===== config.mk =====
export PLATFORM = asap7
export DESIGN_NAME = sim_mem_ctl
export DESIGN_NICKNAME = d
export VERILOG_FILES = /design/src/rtl/sim_mem_ctl_pkg.sv /design/src/rtl/sim_mem_ctl.sv
export SDC_FILE = /design/constraint.sdc
export NUM_CORES = 1
export LEC_CHECK = 0
export ABC_AREA = 1
export BUFFER_PORTS_ARGS = -buffer_cell BUFx4_ASAP7_75t_R
export CORE_MARGIN = 1.5
export CORE_UTILIZATION = 45
export CORNER = WC
export DETAILED_ROUTE_END_ITERATION = 7
export GPL_TIMING_DRIVEN = 0
export PLACE_DENSITY = 0.76
export SLEW_MARGIN = 5
export SYNTH_ARGS = -nofsm -noshare
export SYNTH_HDL_FRONTEND = slang
export SYNTH_SLANG_ARGS = --single-unit

===== constraint.sdc =====
# times in ps, capacitances in fF
create_clock -name clk -period 325 [get_ports clk]
set_input_delay 81.25 -clock clk [delete_from_list [all_inputs] [get_ports clk]]
set_output_delay 81.25 -clock clk [all_outputs]
set_load 5 [all_outputs]

===== src/rtl/sim_mem_ctl_pkg.sv =====
// Shared types for sim_mem_ctl: request command encoding and controller states.
package sim_mem_ctl_pkg;

    typedef enum logic [1:0] {
        CMD_READ  = 2'b00,
        CMD_WRITE = 2'b01,
        CMD_RPW   = 2'b10,
        CMD_RSVD  = 2'b11
    } cmd_t;

    typedef enum logic [2:0] {
        ST_IDLE      = 3'd0,
        ST_READ      = 3'd1,
        ST_WRITE     = 3'd2,
        ST_PAUSE     = 3'd3,
        ST_RPW_WRITE = 3'd4
    } state_t;

    // Commands that perform a memory access when the RPW path is compiled in.
    function automatic logic cmd_is_access(input cmd_t c, input logic rpw_en);
        return (c == CMD_READ) || (c == CMD_WRITE) || (rpw_en && (c == CMD_RPW));
    endfunction

endpackage


===== src/rtl/sim_mem_ctl.sv =====
// Request-stream front end for sim_mem: READ, WRITE and read-pause-write commands.
// Define SIM_MEM_CTL_RPW_EN to compile in the RPW / PAUSE / RPW_WRITE path.
module sim_mem_ctl
    import sim_mem_ctl_pkg::*;
#(
    parameter int SIZE   = 1024,
    parameter int WIDTH  = 36,
    parameter int NBYTES = 3,
    localparam int AW    = $clog2(SIZE)
) (
    input  logic              clk,
    input  logic              rst_n,
    input  logic              req_valid,
    output logic              req_ready,
    input  logic [1:0]        req_cmd,
    input  logic [AW-1:0]     req_addr,
    input  logic [WIDTH-1:0]  req_data,
    input  logic [NBYTES-1:0] req_lanes,
    output logic              rsp_valid,
    output logic [WIDTH-1:0]  rsp_data,
    output logic              rsp_err,
    output logic [AW-1:0]     mem_addr,
    output logic [WIDTH-1:0]  mem_din,
    output logic [NBYTES-1:0] mem_wea,
    input  logic [WIDTH-1:0]  mem_dout,
    output logic              paused
);

    if ((WIDTH % NBYTES) != 0) begin : g_bad_lanes
        $error("sim_mem_ctl: WIDTH must be a multiple of NBYTES");
    end

`ifdef SIM_MEM_CTL_RPW_EN
    localparam logic RPW_EN = 1'b1;
`else
    localparam logic RPW_EN = 1'b0;
`endif

    state_t            r_state;
    logic [AW-1:0]     r_mem_addr;
    logic [WIDTH-1:0]  r_mem_din;
    logic [NBYTES-1:0] r_mem_wea;
    logic              r_rsp_valid;
    logic [WIDTH-1:0]  r_rsp_data;
    logic              r_rsp_err;
    logic              r_err_pend;

    cmd_t w_cmd;
    logic w_acc;
    logic w_addr_ok;
    logic w_cmd_ok;

    assign w_cmd     = cmd_t'(req_cmd);
    assign w_acc     = req_valid && req_ready;
    assign w_addr_ok = (32'(req_addr) < SIZE);
    assign w_cmd_ok  = cmd_is_access(w_cmd, RPW_EN);

`ifdef SIM_MEM_CTL_RPW_EN
    logic r_rpw;
    logic r_paused;
    assign req_ready = (r_state == ST_IDLE) || (r_state == ST_PAUSE);
    assign paused    = r_paused;
`else
    assign req_ready = (r_state == ST_IDLE);
    assign paused    = 1'b0;
`endif

    assign mem_addr  = r_mem_addr;
    assign mem_din   = r_mem_din;
    assign mem_wea   = r_mem_wea;
    assign rsp_valid = r_rsp_valid;
    assign rsp_data  = r_rsp_data;
    assign rsp_err   = r_rsp_err;

    // Every accepted request responds exactly one edge later, so the rejected-request
    // pulse (r_err_pend) can never collide with a read/write completion.
    always_ff @(posedge clk or negedge rst_n) begin
        if (!rst_n) begin
            r_state     <= ST_IDLE;
            r_mem_addr  <= '0;
            r_mem_din   <= '0;
            r_mem_wea   <= '0;
            r_rsp_valid <= 1'b0;
            r_rsp_data  <= '0;
            r_rsp_err   <= 1'b0;
            r_err_pend  <= 1'b0;
`ifdef SIM_MEM_CTL_RPW_EN
            r_rpw       <= 1'b0;
            r_paused    <= 1'b0;
`endif
        end else begin
            r_rsp_valid <= r_err_pend;
            r_rsp_err   <= r_err_pend;
            r_rsp_data  <= '0;
            r_err_pend  <= 1'b0;
            case (r_state)
                ST_IDLE: begin
                    if (w_acc) begin
                        if (!w_cmd_ok || !w_addr_ok) begin
                            r_err_pend <= 1'b1;
                        end else begin
                            r_mem_addr <= req_addr;
                            if (w_cmd == CMD_WRITE) begin
                                r_mem_din <= req_data;
                                r_mem_wea <= req_lanes;
                                r_state   <= ST_WRITE;
                            end else begin
`ifdef SIM_MEM_CTL_RPW_EN
                                r_rpw   <= (w_cmd == CMD_RPW);
`endif
                                r_state <= ST_READ;
                            end
                        end
                    end
                end
                ST_READ: begin
                    r_rsp_valid <= 1'b1;
                    r_rsp_data  <= mem_dout;
`ifdef SIM_MEM_CTL_RPW_EN
                    r_rpw    <= 1'b0;
                    r_paused <= r_rpw;
                    r_state  <= r_rpw ? ST_PAUSE : ST_IDLE;
`else
                    r_state  <= ST_IDLE;
`endif
                end
                ST_WRITE: begin
                    r_mem_din   <= '0;
                    r_mem_wea   <= '0;
                    r_rsp_valid <= 1'b1;
                    r_state     <= ST_IDLE;
                end
`ifdef SIM_MEM_CTL_RPW_EN
                ST_PAUSE: begin
                    // The held read address is the write target; req_addr is ignored.
                    if (w_acc) begin
                        if (w_cmd == CMD_WRITE) begin
                            r_mem_din <= req_data;
                            r_mem_wea <= req_lanes;
                            r_paused  <= 1'b0;
                            r_state   <= ST_RPW_WRITE;
                        end else begin
                            r_err_pend <= 1'b1;
                        end
                    end
                end
                ST_RPW_WRITE: begin
                    r_mem_din   <= '0;
                    r_mem_wea   <= '0;
                    r_rsp_valid <= 1'b1;
                    r_state     <= ST_IDLE;
                end
`endif
                default: r_state <= ST_IDLE;
            endcase
        end
    end

endmodule

# Yosys cells after proc, flatten, opt, wreduce, memory -nomap -nowiden

Index checks and enable logic that the tools add are counted.

Equality and inequality tests: 6
Muxes and demuxes: 17
Reductions and logical operators: 9

Operator list:

| operator                                               | number |
|---|---|
| 2-to-1 mux 36 bit                                      | 4 |
| one-hot mux 36 bit (2 select lines)                    | 1 |
| 2-to-1 mux 3 bit                                       | 6 |
| inequality test 2 x 1 -> 1 bit (second input constant) | 3 |
| one-hot mux 3 bit (2 select lines)                     | 1 |
| 2-to-1 mux 1 bit                                       | 4 |
| AND reduction 4 bit                                    | 1 |
| == test 3 x 1 -> 1 bit (second input constant)         | 1 |
| == test 3 x 2 -> 1 bit (second input constant)         | 1 |
| logical NOT 3 bit                                      | 1 |
| AND reduction 3 bit                                    | 1 |
| == test 2 x 1 -> 1 bit (second input constant)         | 1 |
| logical NOT 2 bit                                      | 1 |
| 2-to-1 mux 2 bit                                       | 1 |
| AND reduction 2 bit                                    | 1 |
| nonzero test 2 bit                                     | 1 |
| OR reduction 2 bit                                     | 1 |
| logical AND 1 bit                                      | 1 |
| logical OR 1 bit                                       | 1 |

Flip-flop bits (word level): 91
Output and inout port bits: 89

# Logic depth before layout (Yosys ltp)

Gate-level depths: netlist (run 1).

Depth after elaboration: 5
Mapped depth: 6
Mapped depth without buffers: 5

# Worst setup path after synthesis (run 1)

Ideal clock, no wire load.

Path type: register to register
From: reg r_state[0]
To: reg r_mem_din[25], in the netlist mem_din[25]
Library setup time: 34.6 ps
Data arrival time: 287.8 ps
Setup slack: 2.6 ps
Stages on the path, launching flop included: 7
Clock period less this slack: 322.4 ps
Cell sequence: DFFASRHQNx1 > INVx2 > NOR2x2 > INVx3 > BUFx6f > NAND2x2 > NOR2x2

Word-level cells in the longest chain between the ends: 4

RTL lines:

| what                                            | RTL line                             | text |
|---|---|---|
| start: declaration                              | sim_mem_ctl.sv:39                    | `state_t r_state;` |
| start signal: assignment                        | sim_mem_ctl.sv:79                    | `r_state <= ST_IDLE;` |
| start signal: assignment                        | sim_mem_ctl.sv:106                   | `r_state <= ST_WRITE;` |
| start signal: assignment                        | sim_mem_ctl.sv:111                   | `r_state <= ST_READ;` |
| logical NOT 3 bit                               | sim_mem_ctl.sv:64, sim_mem_ctl.sv:96 |  |
| logical AND 1 bit                               | sim_mem_ctl.sv:54                    | `assign w_acc = req_valid && req_ready;` |
| inequality test 2 x 1 -> 1 bit (no source line) | --                                   |  |
| AND reduction 4 bit (no source line)            | --                                   |  |
| end signal: assignment                          | sim_mem_ctl.sv:104                   | `r_mem_din <= req_data;` |
| end: declaration                                | sim_mem_ctl.sv:41                    | `logic [WIDTH-1:0] r_mem_din;` |

Parallel ways exist; a longest one is shown, timed or not.
A chain may end at the register's enable or synchronous reset.

# Worst setup path in the final report (run 1)

From: reg r_state[0]
To: out req_ready

Word-level cells in the longest chain between the ends: 1

RTL lines:

| what              | RTL line          | text |
|---|---|---|
| logical NOT 3 bit | sim_mem_ctl.sv:64 | `assign req_ready = (r_state == ST_IDLE);` |
| end: declaration  | sim_mem_ctl.sv:14 | `output logic req_ready,` |

Every way passes these cells.

==> results of run 1 <==
power by group through the flow:
stage,clock network (W),registers [W],logic [W]
floorplan,0,0.000234,0.000152
global placement,0,0.000236,0.000239
detailed placement,0,0.000236,0.000244
CTS,0.000147,0.000229,0.000293
global route,0.000157,0.000230,0.000318
finish,0.000145,0.000229,0.000306
what timing repair did:
| action | CTS | global route |
|---|---|---|
| hold endpoints to repair | 0 | 0 |
| resized for setup | 199 | 31 |
| setup buffers | 38 | 21 |
| pin swaps | 1 | 2 |
| cloned | 0 | 2 |
| endpoints found under the setup margin | 144 | 147 |
stage by stage:
| step | TNS (ps) | hold slack (ps) | power (W) |
|---|---|---|---|
| 6_report | -404 | 7.73 | 0.000680 |
| 5_1_grt | -1416 | -0.0740 | 0.000705 |
| 4_1_cts | -587 | 6.49 | 0.000670 |
| 3_5_place_dp | -459 | 73.7 | 0.000480 |
| 3_3_place_gp | -320 | 72.2 | 0.000474 |
| 2_1_floorplan | 0 | 53.0 | 0.000386 |
layout make-up:
class                           instances  area, um^2
Buffer                                 30        3.35
Tie cell                               91        3.98
Sequential cell                        90        34.1
Timing Repair Buffer                  241        27.6
Clock inverter                          4       0.306
Inverter                              124        5.85
Multi-Input combinational cell        212        23.1
Clock buffer                           12        1.34
Tap cell                               88        2.57
Fill cell                             688        40.8
logic make-up after synthesis:
group	synth area share
flops	0.520
compound gates	0.120
other cells	0.00133
buf+inv	0.127
simple gates	0.233
state kept, by name, summed over array words and instances, names as in the netlist:
name        cells
mem_addr       10
rsp_valid       1
rsp_data       36
rsp_err         1
mem_wea         3
mem_din        36
r_err_pend      1
r_state         2
layer usage:
metal  global-route usage  routed length [um]
M2                  0.188                 584
M3                  0.159                 726
M4                 0.0409                 203
M5                 0.0318                  73
M6                      0                   0
M7                      0                   0
layout by cell type (no fill, tap or decap):
cell,instances
INVx1,100
BUFx4,98
BUFx6f,97
DFFASRHQNx1,90
TIEHIx1,90
BUFx2,67
AND3x1,58
OAI21x1,39
INVx2,21
NAND2x1,20
NAND3x1,20
AOI21x1,20
BUFx3,12
NOR2x2,12
NAND2x2,12
AO21x1,11
OR3x1,10
NOR2x1,9
INVx3,5
BUFx12f,3
BUFx16f,3
BUFx8,2
OR2x2,1
BUFx4f,1
INVx5,1
TIELOx1,1
INVx4,1
worst max-delay path, cell delays in order, from the launching register on:
cell	delay, ps
DFFASRHQNx1	104
NAND2x1	43
INVx3	19
BUFx6f	31
path summary, 6_finish.rpt:
check,start,endpoint,slack (ps),depth (start not counted)
min in group clk,mem_dout[12],rsp_data[12],16,2
max in group asynchronous,rst_n,rsp_data[10],196,4
worst max register to register,r_state[0],mem_din[2],7,6
worst min register to register,r_err_pend,rsp_err,69,1
worst max-delay path,r_state[0],req_ready,-48,3
worst min-delay path,rst_n,mem_din[29],8,2
==> out/summary.txt, run 1 <==
=====================================================================================
Run status                                                               complete, but fails checks
Violations in the final reports                                          setup timing
Cell Area, Placed                                                           91.1 um^2
Switching fraction of total power                                               0.376
Total length of routed wires                                                  1590 um
Root buffer cell                                                                BUFx4
Pre-CTS setup slack                                                          -47.9 ps
Max-slew headroom at the worst pin                                              0.731
Placed wire-length estimate after detailed placement                          1240 um
Setup slack after layout                                                     -48.0 ps
Most common cell in the synthesized netlist                                     INVx1
Maximum clock frequency                                                      2.68 GHz
Number of instances in the synthesized netlist                                    460
Routed vias                                                                      5086
Int Pwr                                                                    0.000423 W
Layout overhead on the synthesized area                                         55.8%
Inst Count DP                                                                     817
Peak supply drop                                                              2.12 mV
Final cell area excluding filler cells                                       102 um^2
Clock tree from TritonCTS                                                        done
Critical Path Fanout Max                                                            2
Max-cap viol count                                                                  0
Number of global-route vias before repair                                        4925
I/O Buffers                                                                       177
Total track usage                                                              0.0852
Die height                                                                    15.1 um
Kind of end point of the critical path                                   primary output
Non-filler cells in the finished layout                                           892
Warning count from the yosys run                                                    1
Wire length per cell                                                          1.78 um
Part of the Yosys area used for sequential elements                             0.520
First-pass GRT wire length                                                    2480 um
Net load switching power                                                   0.000255 W
Post-Synthesis Cell Area                                                    65.6 um^2
Largest net degree at the start of global routing                                  37
Die area                                                                     227 um^2
Number of diodes                                                                    0
Gp weighted congestion                                                          0.547
Core footprint                                                               143 um^2
Total iterations of the first detailed-routing run                                  2
Post-synthesis async set-or-reset flop share                                     1.00
Synth cell count leaders                                                 121 x INVx1, 90 x DFFASRHQNx1, 58 x AND3x1
Worst skew pair latency                                                         93 ps
Largest area contributor in the netlist                                   DFFASRHQNx1
Clock buffers created by TritonCTS                                                  9
Final cycle utilization of the critical path                                     1.15
Data required time at the worst endpoint                                       244 ps
Count of routing violations after the opening detailed-route iteration            135
Leakage power of the design                                                   1280 nW
Number of buffers on the longest clock path                                         2
Most used DFF post-synth                                                  DFFASRHQNx1
Share of Yosys cell area claimed by the top area cell type                      0.520
Crit start category                                                         flip-flop
Number of H-tree branching levels                                                   3
Horizontal die dimension                                                      15.1 um
Final Hold Violating Endpoints                                                      0
Total clock sinks                                                                  90
Average instance area after synthesis                                      0.143 um^2
I/O pins                                                                          179
Drc violations                                                                      0
Min Tclk post-route                                                            373 ps
# setup viols final                                                                49
NumNets Final                                                                     889
Max-slew violation count                                                            0
Starting Density                                                                0.459
Power per cell area                                                      6650 mW/mm^2
Share of power burned in combinational logic                                    0.449
Row cnt                                                                            44
Reg clk slew, reported paths                                                    40 ps
Skew final                                                                    5.46 ps
Transition time at the pin with the least slew margin                         86.1 ps
Quantity of hold-fixing buffers added after cts                                     0
Arrival time at the worst endpoint                                             292 ps
Min-delay worst type                                                     input pin to async pin
Clock network fraction of design power                                          0.214
Number of different library cells in the post-synthesis netlist                    21
Share of total power in sequential cells                                        0.337
RSZ-0062 raised after global routing                                             true
Total of flip-flops plus latches after synthesis                                   90
CP Class                                                                 flip-flop to primary output
Largest cells by area after synthesis                                    DFFASRHQNx1 52%, INVx1 8.1%, AND3x1 7.7%
Final core utilization                                                          0.715
Total congestion overflow                                                           0
Remaining number of nets flagged by the antenna check after routing                 0
Share of cells above drive strength 1                                           0.418
Number of vias per cell                                                          5.70
=====================================================================================
Note: power is estimated with default switching activity, not from simulation.
==> run 2, diff against run 1 <==
--- a/config.mk
+++ b/config.mk
@@ -7,6 +7,7 @@
 export LEC_CHECK = 0
 export ABC_AREA = 1
 export BUFFER_PORTS_ARGS = -buffer_cell BUFx4_ASAP7_75t_R
+export CORE_ASPECT_RATIO = 1.5
 export CORE_MARGIN = 1.5
 export CORE_UTILIZATION = 45
 export CORNER = WC
==> out/summary.txt, run 2 (synthesis gave the netlist of run 1 again) <==
========================================================================================
Pre-CTS setup slack                                                             -46.4 ps   +1.50 ps
Hold path startpoint                                                        mem_dout[19]
Final Hold Violating Endpoints                                                         0   unchanged
Row cnt                                                                               54   +23%
Total length of routed wires                                                     1570 um   -1.3%
Drc violations                                                                         0   unchanged
Skew final                                                                       6.09 ps   +0.628 ps
Data required time at the worst endpoint                                          244 ps   about the same
Clock buffers created by TritonCTS                                                     9   unchanged
Max-cap viol count                                                                     0   unchanged
Arrival time at the worst endpoint                                                293 ps   about the same
Horizontal die dimension                                                         12.9 um   -15%
Max-slew headroom at the worst pin                                                 0.580   -0.151
Number of vias per cell                                                             5.52   -3.2%
Leakage power of the design                                                      1280 nW   +0.11%
Largest net degree at the start of global routing                                     37   unchanged
Root buffer cell                                                                   BUFx4
Most frequent cells in the layout                                           100 x INVx1, 98 x BUFx4, 94 x BUFx6f, 90 x DFFASRHQNx1, 90 x TIEHIx1
Total track usage                                                                 0.0831   -0.00205
Min-delay worst type                                                        input pin to flip-flop
Placed wire-length estimate after detailed placement                             1240 um   +0.26%
Starting Density                                                                   0.458   -0.000746
Min Tclk post-route                                                               374 ps   +1.10 ps
Number of diodes                                                                       0   unchanged
Most frequent standard cell in the layout excluding fill and tap cells             INVx1
Count of filler cells inserted in the layout                                         712   +3.5%
First-pass GRT wire length                                                       2480 um   +0.16%
Start point of the critical path                                              r_state[0]
Wire length per cell                                                             1.70 um   -4.5%
Violations in the final reports                                             setup timing
Total clock sinks                                                                     90   unchanged
Maximum clock frequency                                                         2.67 GHz   -0.29%
# setup viols final                                                                   54   +10%
I/O Buffers                                                                          177   unchanged
Remaining number of nets flagged by the antenna check after routing                    0   unchanged
Crit start category                                                            flip-flop
Final cycle utilization of the critical path                                        1.15   +0.00339
Transition time at the pin with the least slew margin                             134 ps   +48.2 ps
Non-filler cells in the finished layout                                              922   +3.4%
CP Buf/Inv Count                                                                       2   unchanged
Count of routing violations after the opening detailed-route iteration                76   -44%
Routed vias                                                                         5091   +0.098%
Wire length on M2                                                                 518 um   -11%
Die height                                                                       17.8 um   +18%
Register-to-register path setup slack                                               8 ps   about the same
Total congestion overflow                                                              0   unchanged
Total length of routed M4 wires                                                   146 um   -28%
Sum of M3 wire segment lengths after detailed routing                             814 um   +12%
Clock tree from TritonCTS                                                           done
Number of H-tree branching levels                                                      3   unchanged
Post-route setup TNS                                                             -478 ps   -74.0 ps
I/O pins                                                                             179   unchanged
Critical Path Max Stage Delay                                                     104 ps   about the same
Total iterations of the first detailed-routing run                                     4   +2
Die area                                                                        229 um^2   +0.66%
Critical Path Fanout Max                                                               2   unchanged
Gp weighted congestion                                                             0.539   -1.5%
Setup slack after layout                                                        -49.1 ps   -1.10 ps
Worst skew pair latency                                                            95 ps   +2 ps
NumNets Final                                                                        899   +1.1%
Number of global-route vias before repair                                           5019   +1.9%
Max-slew violation count                                                               0   unchanged
CP Class                                                                    flip-flop to primary output
Cell breakdown of the critical path                                         NAND2x1 > INVx3 > BUFx6f
Reg clk slew, reported paths                                                       45 ps   +5 ps
Number of buffers on the longest clock path                                            2   unchanged
Share of cells above drive strength 1                                              0.425   +0.00715
Category of cells accounting for the largest share of critical-path delay     flip-flops
Crit-path slowest cell                                                       DFFASRHQNx1
Inst Count DP                                                                        836   +2.3%
Run status                                                                  complete, but fails checks
RSZ-0062 raised after global routing                                                true
R2r startpoint                                                                r_state[0]
Layout overhead on the synthesized area                                            58.4%
Peak supply drop                                                                 3.12 mV   +47%
Kind of end point of the critical path                                      primary output
Power per cell area                                                         6690 mW/mm^2   +0.57%
Core footprint                                                                  143 um^2   +0.16%
========================================================================================
-- run 2: final cells by class --
| class | count | area, um^2 | area share |
|---|---|---|---|
| Buffer | 30 | 3.27 | 0.0314 |
| Clock buffer | 10 | 1.12 | 0.0108 |
| Clock inverter | 6 | 1.31 | 0.0126 |
| Inverter | 124 | 5.85 | 0.0562 |
| Multi-Input combinational cell | 212 | 23.1 | 0.222 |
| Sequential cell | 90 | 34.1 | 0.328 |
| Tap cell | 108 | 3.15 | 0.0303 |
| Tie cell | 91 | 3.98 | 0.0383 |
| Timing Repair Buffer | 251 | 28.0 | 0.270 |
-- run 2: per-stage QoR --
| step | total power [W] | util | hold WS [ps] | cell area (um^2) |
|---|---|---|---|---|
| 2_1_floorplan | 0.000386 | - | 53.0 | 69.5 |
| 3_3_place_gp | 0.000474 | 0.633 | 73.0 | 90.7 |
| 3_5_place_dp | 0.000479 | 0.637 | 72.0 | 91.3 |
| 4_1_cts | 0.000684 | 0.708 | 0.531 | 102 |
| 5_1_grt | 0.000720 | 0.725 | 5.39 | 104 |
| 6_report | 0.000695 | 0.725 | 13.4 | 104 |
-- run 2: final timing paths --
check	cells after the start	to
worst max-delay path	3	req_ready
worst min-delay path	2	rsp_data[19]
worst max register to register	5	rsp_data[11]
max in group asynchronous	3	rsp_data[13]
min in group asynchronous	2	rsp_data[28]
worst min register to register	1	rsp_err
-- run 2: per-layer routing --
metal | global-route usage | part of all wire
M7 | 0 | 0
M6 | 0 | 0
M5 | 0.0345 | 0.056
M4 | 0.0297 | 0.093
M3 | 0.177 | 0.52
M2 | 0.164 | 0.33
-- run 2: repair_timing --
item                       4_1_cts  5_1_grt
resized for setup              211       16
pin swaps                        1        2
hold endpoints to repair         0        7
setup endpoints to repair      145      144
gates cloned                     0        2
setup buffers                   45       24
hold buffers                     0        1
-- run 2: where the power goes --
part           switching, W  internal [W]
Combinational      0.000158      0.000150
Clock             0.0000969     0.0000606
Sequential        0.0000138      0.000215
Total              0.000269      0.000425
==> run 3, diff against run 2 <==
--- a/config.mk
+++ b/config.mk
@@ -5,15 +5,14 @@
 export SDC_FILE = /design/constraint.sdc
 export NUM_CORES = 1
 export LEC_CHECK = 0
-export ABC_AREA = 1
 export BUFFER_PORTS_ARGS = -buffer_cell BUFx4_ASAP7_75t_R
 export CORE_ASPECT_RATIO = 1.5
 export CORE_MARGIN = 1.5
-export CORE_UTILIZATION = 45
+export CORE_UTILIZATION = 40
 export CORNER = WC
 export DETAILED_ROUTE_END_ITERATION = 7
 export GPL_TIMING_DRIVEN = 0
-export PLACE_DENSITY = 0.76
+export PLACE_DENSITY = 0.69
 export SLEW_MARGIN = 5
 export SYNTH_ARGS = -nofsm -noshare
 export SYNTH_HDL_FRONTEND = slang
==> out/summary.txt, run 3 <==
========================================================================================
Total length of routed M4 wires                                                   152 um   +4.1%
First-pass GRT wire length                                                       2740 um   +11%
Routed vias                                                                         5286   +3.8%
Skew final                                                                       6.47 ps   +0.378 ps
Synth cell count leaders                                                    91 x INVx1, 90 x DFFASRHQNx1, 37 x AND3x1
Most common cell in the synthesized netlist                                        INVx1
Arrival time at the worst endpoint                                                279 ps   -14 ps
Maximum clock frequency                                                         2.78 GHz   +3.8%
Max-slew headroom at the worst pin                                                 0.722   +0.141
I/O Buffers                                                                          177   unchanged
Worst skew pair latency                                                            97 ps   +2 ps
Post-Synthesis Cell Area                                                       64.8 um^2   -1.3%
CP Buf/Inv Count                                                                       1   -1
Number of H-tree branching levels                                                      3   unchanged
Post-route setup TNS                                                            -1441 ps   -962 ps
Sum of M3 wire segment lengths after detailed routing                             926 um   +14%
Number of diodes                                                                       0   unchanged
Warning count from the yosys run                                                       1   unchanged
Max-slew violation count                                                               0   unchanged
Number of different library cells in the post-synthesis netlist                       24   +14%
Horizontal die dimension                                                         13.4 um   +4.1%
Post-synthesis async set-or-reset flop share                                        1.00   unchanged
Most used DFF post-synth                                                     DFFASRHQNx1
Total of flip-flops plus latches after synthesis                                      90   unchanged
Leakage power of the design                                                      1330 nW   +3.8%
Violations in the final reports                                             setup timing
Min-delay worst type                                                        input pin to flip-flop
Core footprint                                                                  160 um^2   +11%
Setup slack after layout                                                        -35.3 ps   +13.8 ps
Peak supply drop                                                                 2.93 mV   -6.2%
Total iterations of the first detailed-routing run                                     4   unchanged
Largest area contributor in the netlist                                      DFFASRHQNx1
Max-cap viol count                                                                     0   unchanged
NumNets Final                                                                        841   -6.5%
Pre-CTS setup slack                                                             -40.2 ps   +6.28 ps
Min Tclk post-route                                                               360 ps   -13.8 ps
Total congestion overflow                                                              0   unchanged
Share of Yosys cell area claimed by the top area cell type                         0.527   +0.00678
Final cycle utilization of the critical path                                        1.11   -0.0424
Gp weighted congestion                                                             0.535   -0.76%
Starting Density                                                                   0.406   -0.0520
Total length of routed wires                                                     1800 um   +15%
Die area                                                                        249 um^2   +8.8%
Number of instances in the synthesized netlist                                       413   -10%
Data required time at the worst endpoint                                          244 ps   about the same
Largest net degree at the start of global routing                                     40   +8.1%
Reg clk slew, reported paths                                                       50 ps   +5 ps
Crit-path slowest cell                                                       DFFASRHQNx1
Crit start category                                                            flip-flop
Total track usage                                                                 0.0869   +0.00381
Power per cell area                                                         6390 mW/mm^2   -4.5%
Part of the Yosys area used for sequential elements                                0.527   +0.00678
Cell breakdown of the critical path                                         AND2x4 > BUFx6f
Drc violations                                                                         0   unchanged
Number of global-route vias before repair                                           5273   +5.1%
Kind of end point of the critical path                                      primary output
Remaining number of nets flagged by the antenna check after routing                    0   unchanged
Wire length per cell                                                             2.06 um   +21%
Critical Path Max Stage Delay                                                     109 ps   +5 ps
Clock tree from TritonCTS                                                           done
Total clock sinks                                                                     90   unchanged
Transition time at the pin with the least slew margin                            89.1 ps   -45.2 ps
Row cnt                                                                               57   +5.6%
Placed wire-length estimate after detailed placement                             1370 um   +11%
# setup viols final                                                                  125   +130%
Layout overhead on the synthesized area                                            60.4%
Number of vias per cell                                                             6.08   +10%
Most frequent cells in the layout                                           98 x BUFx4, 95 x BUFx6f, 90 x DFFASRHQNx1, 90 x TIEHIx1, 78 x BUFx2
Critical Path Fanout Max                                                               2   unchanged
Wire length on M2                                                                 572 um   +10%
Share of cells above drive strength 1                                              0.550   +0.125
Final Hold Violating Endpoints                                                         0   unchanged
Clock buffers created by TritonCTS                                                     9   unchanged
Largest cells by area after synthesis                                       DFFASRHQNx1 53%, OA31x2 12%, AND5x1 6.3%
Number of buffers on the longest clock path                                            2   unchanged
RSZ-0062 raised after global routing                                                true
Root buffer cell                                                                   BUFx4
Category of cells accounting for the largest share of critical-path delay     flip-flops
Most frequent standard cell in the layout excluding fill and tap cells             BUFx4
I/O pins                                                                             179   unchanged
CP Class                                                                    flip-flop to primary output
Count of routing violations after the opening detailed-route iteration                64   -16%
Run status                                                                  complete, but fails checks
Average instance area after synthesis                                         0.157 um^2   +9.9%
Die height                                                                       18.6 um   +4.5%
========================================================================================
run 3: path summary, 6_finish.rpt:
check | startpoint | to | slack, ps | cells past startpoint
worst max-delay path | r_state[1] | req_ready | -35 | 2
max in group asynchronous | rst_n | rsp_data[32] | 164 | 4
worst min-delay path | mem_dout[14] | rsp_data[14] | 7 | 2
min in group asynchronous | rst_n | mem_din[10] | 9 | 2
worst min register to register | r_err_pend | rsp_err | 80 | 1
worst max register to register | r_state[0] | mem_din[4] | -29 | 6
run 3: per-stage QoR:
stage,area [um^2],util,total power [W],hold slack (ps),instances
6_report,104,0.651,0.000664,6.85,870
5_1_grt,104,0.651,0.000686,0.349,870
4_1_cts,102,0.640,0.000654,6.77,850
3_5_place_dp,91.3,0.572,0.000452,82.7,795
3_3_place_gp,90.6,0.568,0.000448,82.3,793
2_1_floorplan,69.3,-,0.000364,53.0,502
run 3: report_power, final:
| part | total [W] | internal [W] | switching [W] |
|---|---|---|---|
| clock | 0.000165 | 0.0000607 | 0.000104 |
| combinational | 0.000281 | 0.000149 | 0.000131 |
| sequential | 0.000218 | 0.000207 | 0.0000109 |
| total | 0.000664 | 0.000417 | 0.000246 |
run 3: routing by layer:
layer	global-route usage	share of wire
M5	0.0458	0.080
M7	0	0
M4	0.0321	0.085
M6	0	0
M3	0.186	0.52
M2	0.160	0.32
run 3: cells by family after synthesis:
group | synth area share
other | 0.00135
AND/OR/NAND/NOR | 0.147
buffers and inverters | 0.128
flip-flops | 0.527
AO/OA/AOI/OAI | 0.197
run 3: worst reg2reg max path, stage by stage, from the launching register on:
cell	delay, ps
DFFASRHQNx1	107
BUFx3	49
NAND2x2	33
BUFx12f	37
BUFx6f	31
OA31x2	39
OA21x2	31
run 3: timing repair:
action                                  in CTS  in global routing
gates cloned                                 4                  0
endpoints found under the hold margin       19                  0
gates resized for setup                    221                 21
hold buffers                                 1                  0
pin swaps                                    4                  1
endpoints found under the setup margin     162                154
setup buffers                               39                 20
run 3: cell type report:
cell class                 count  area, um^2
clock inverter                 6        1.78
timing repair buffer         243        28.0
sequential                    90        34.1
inverter                      94        4.68
fill                         812        55.6
tie                           91        3.98
buffer                        43        4.58
tap                          114        3.32
multi-input combinational    179        22.4
clock buffer                  10        1.09
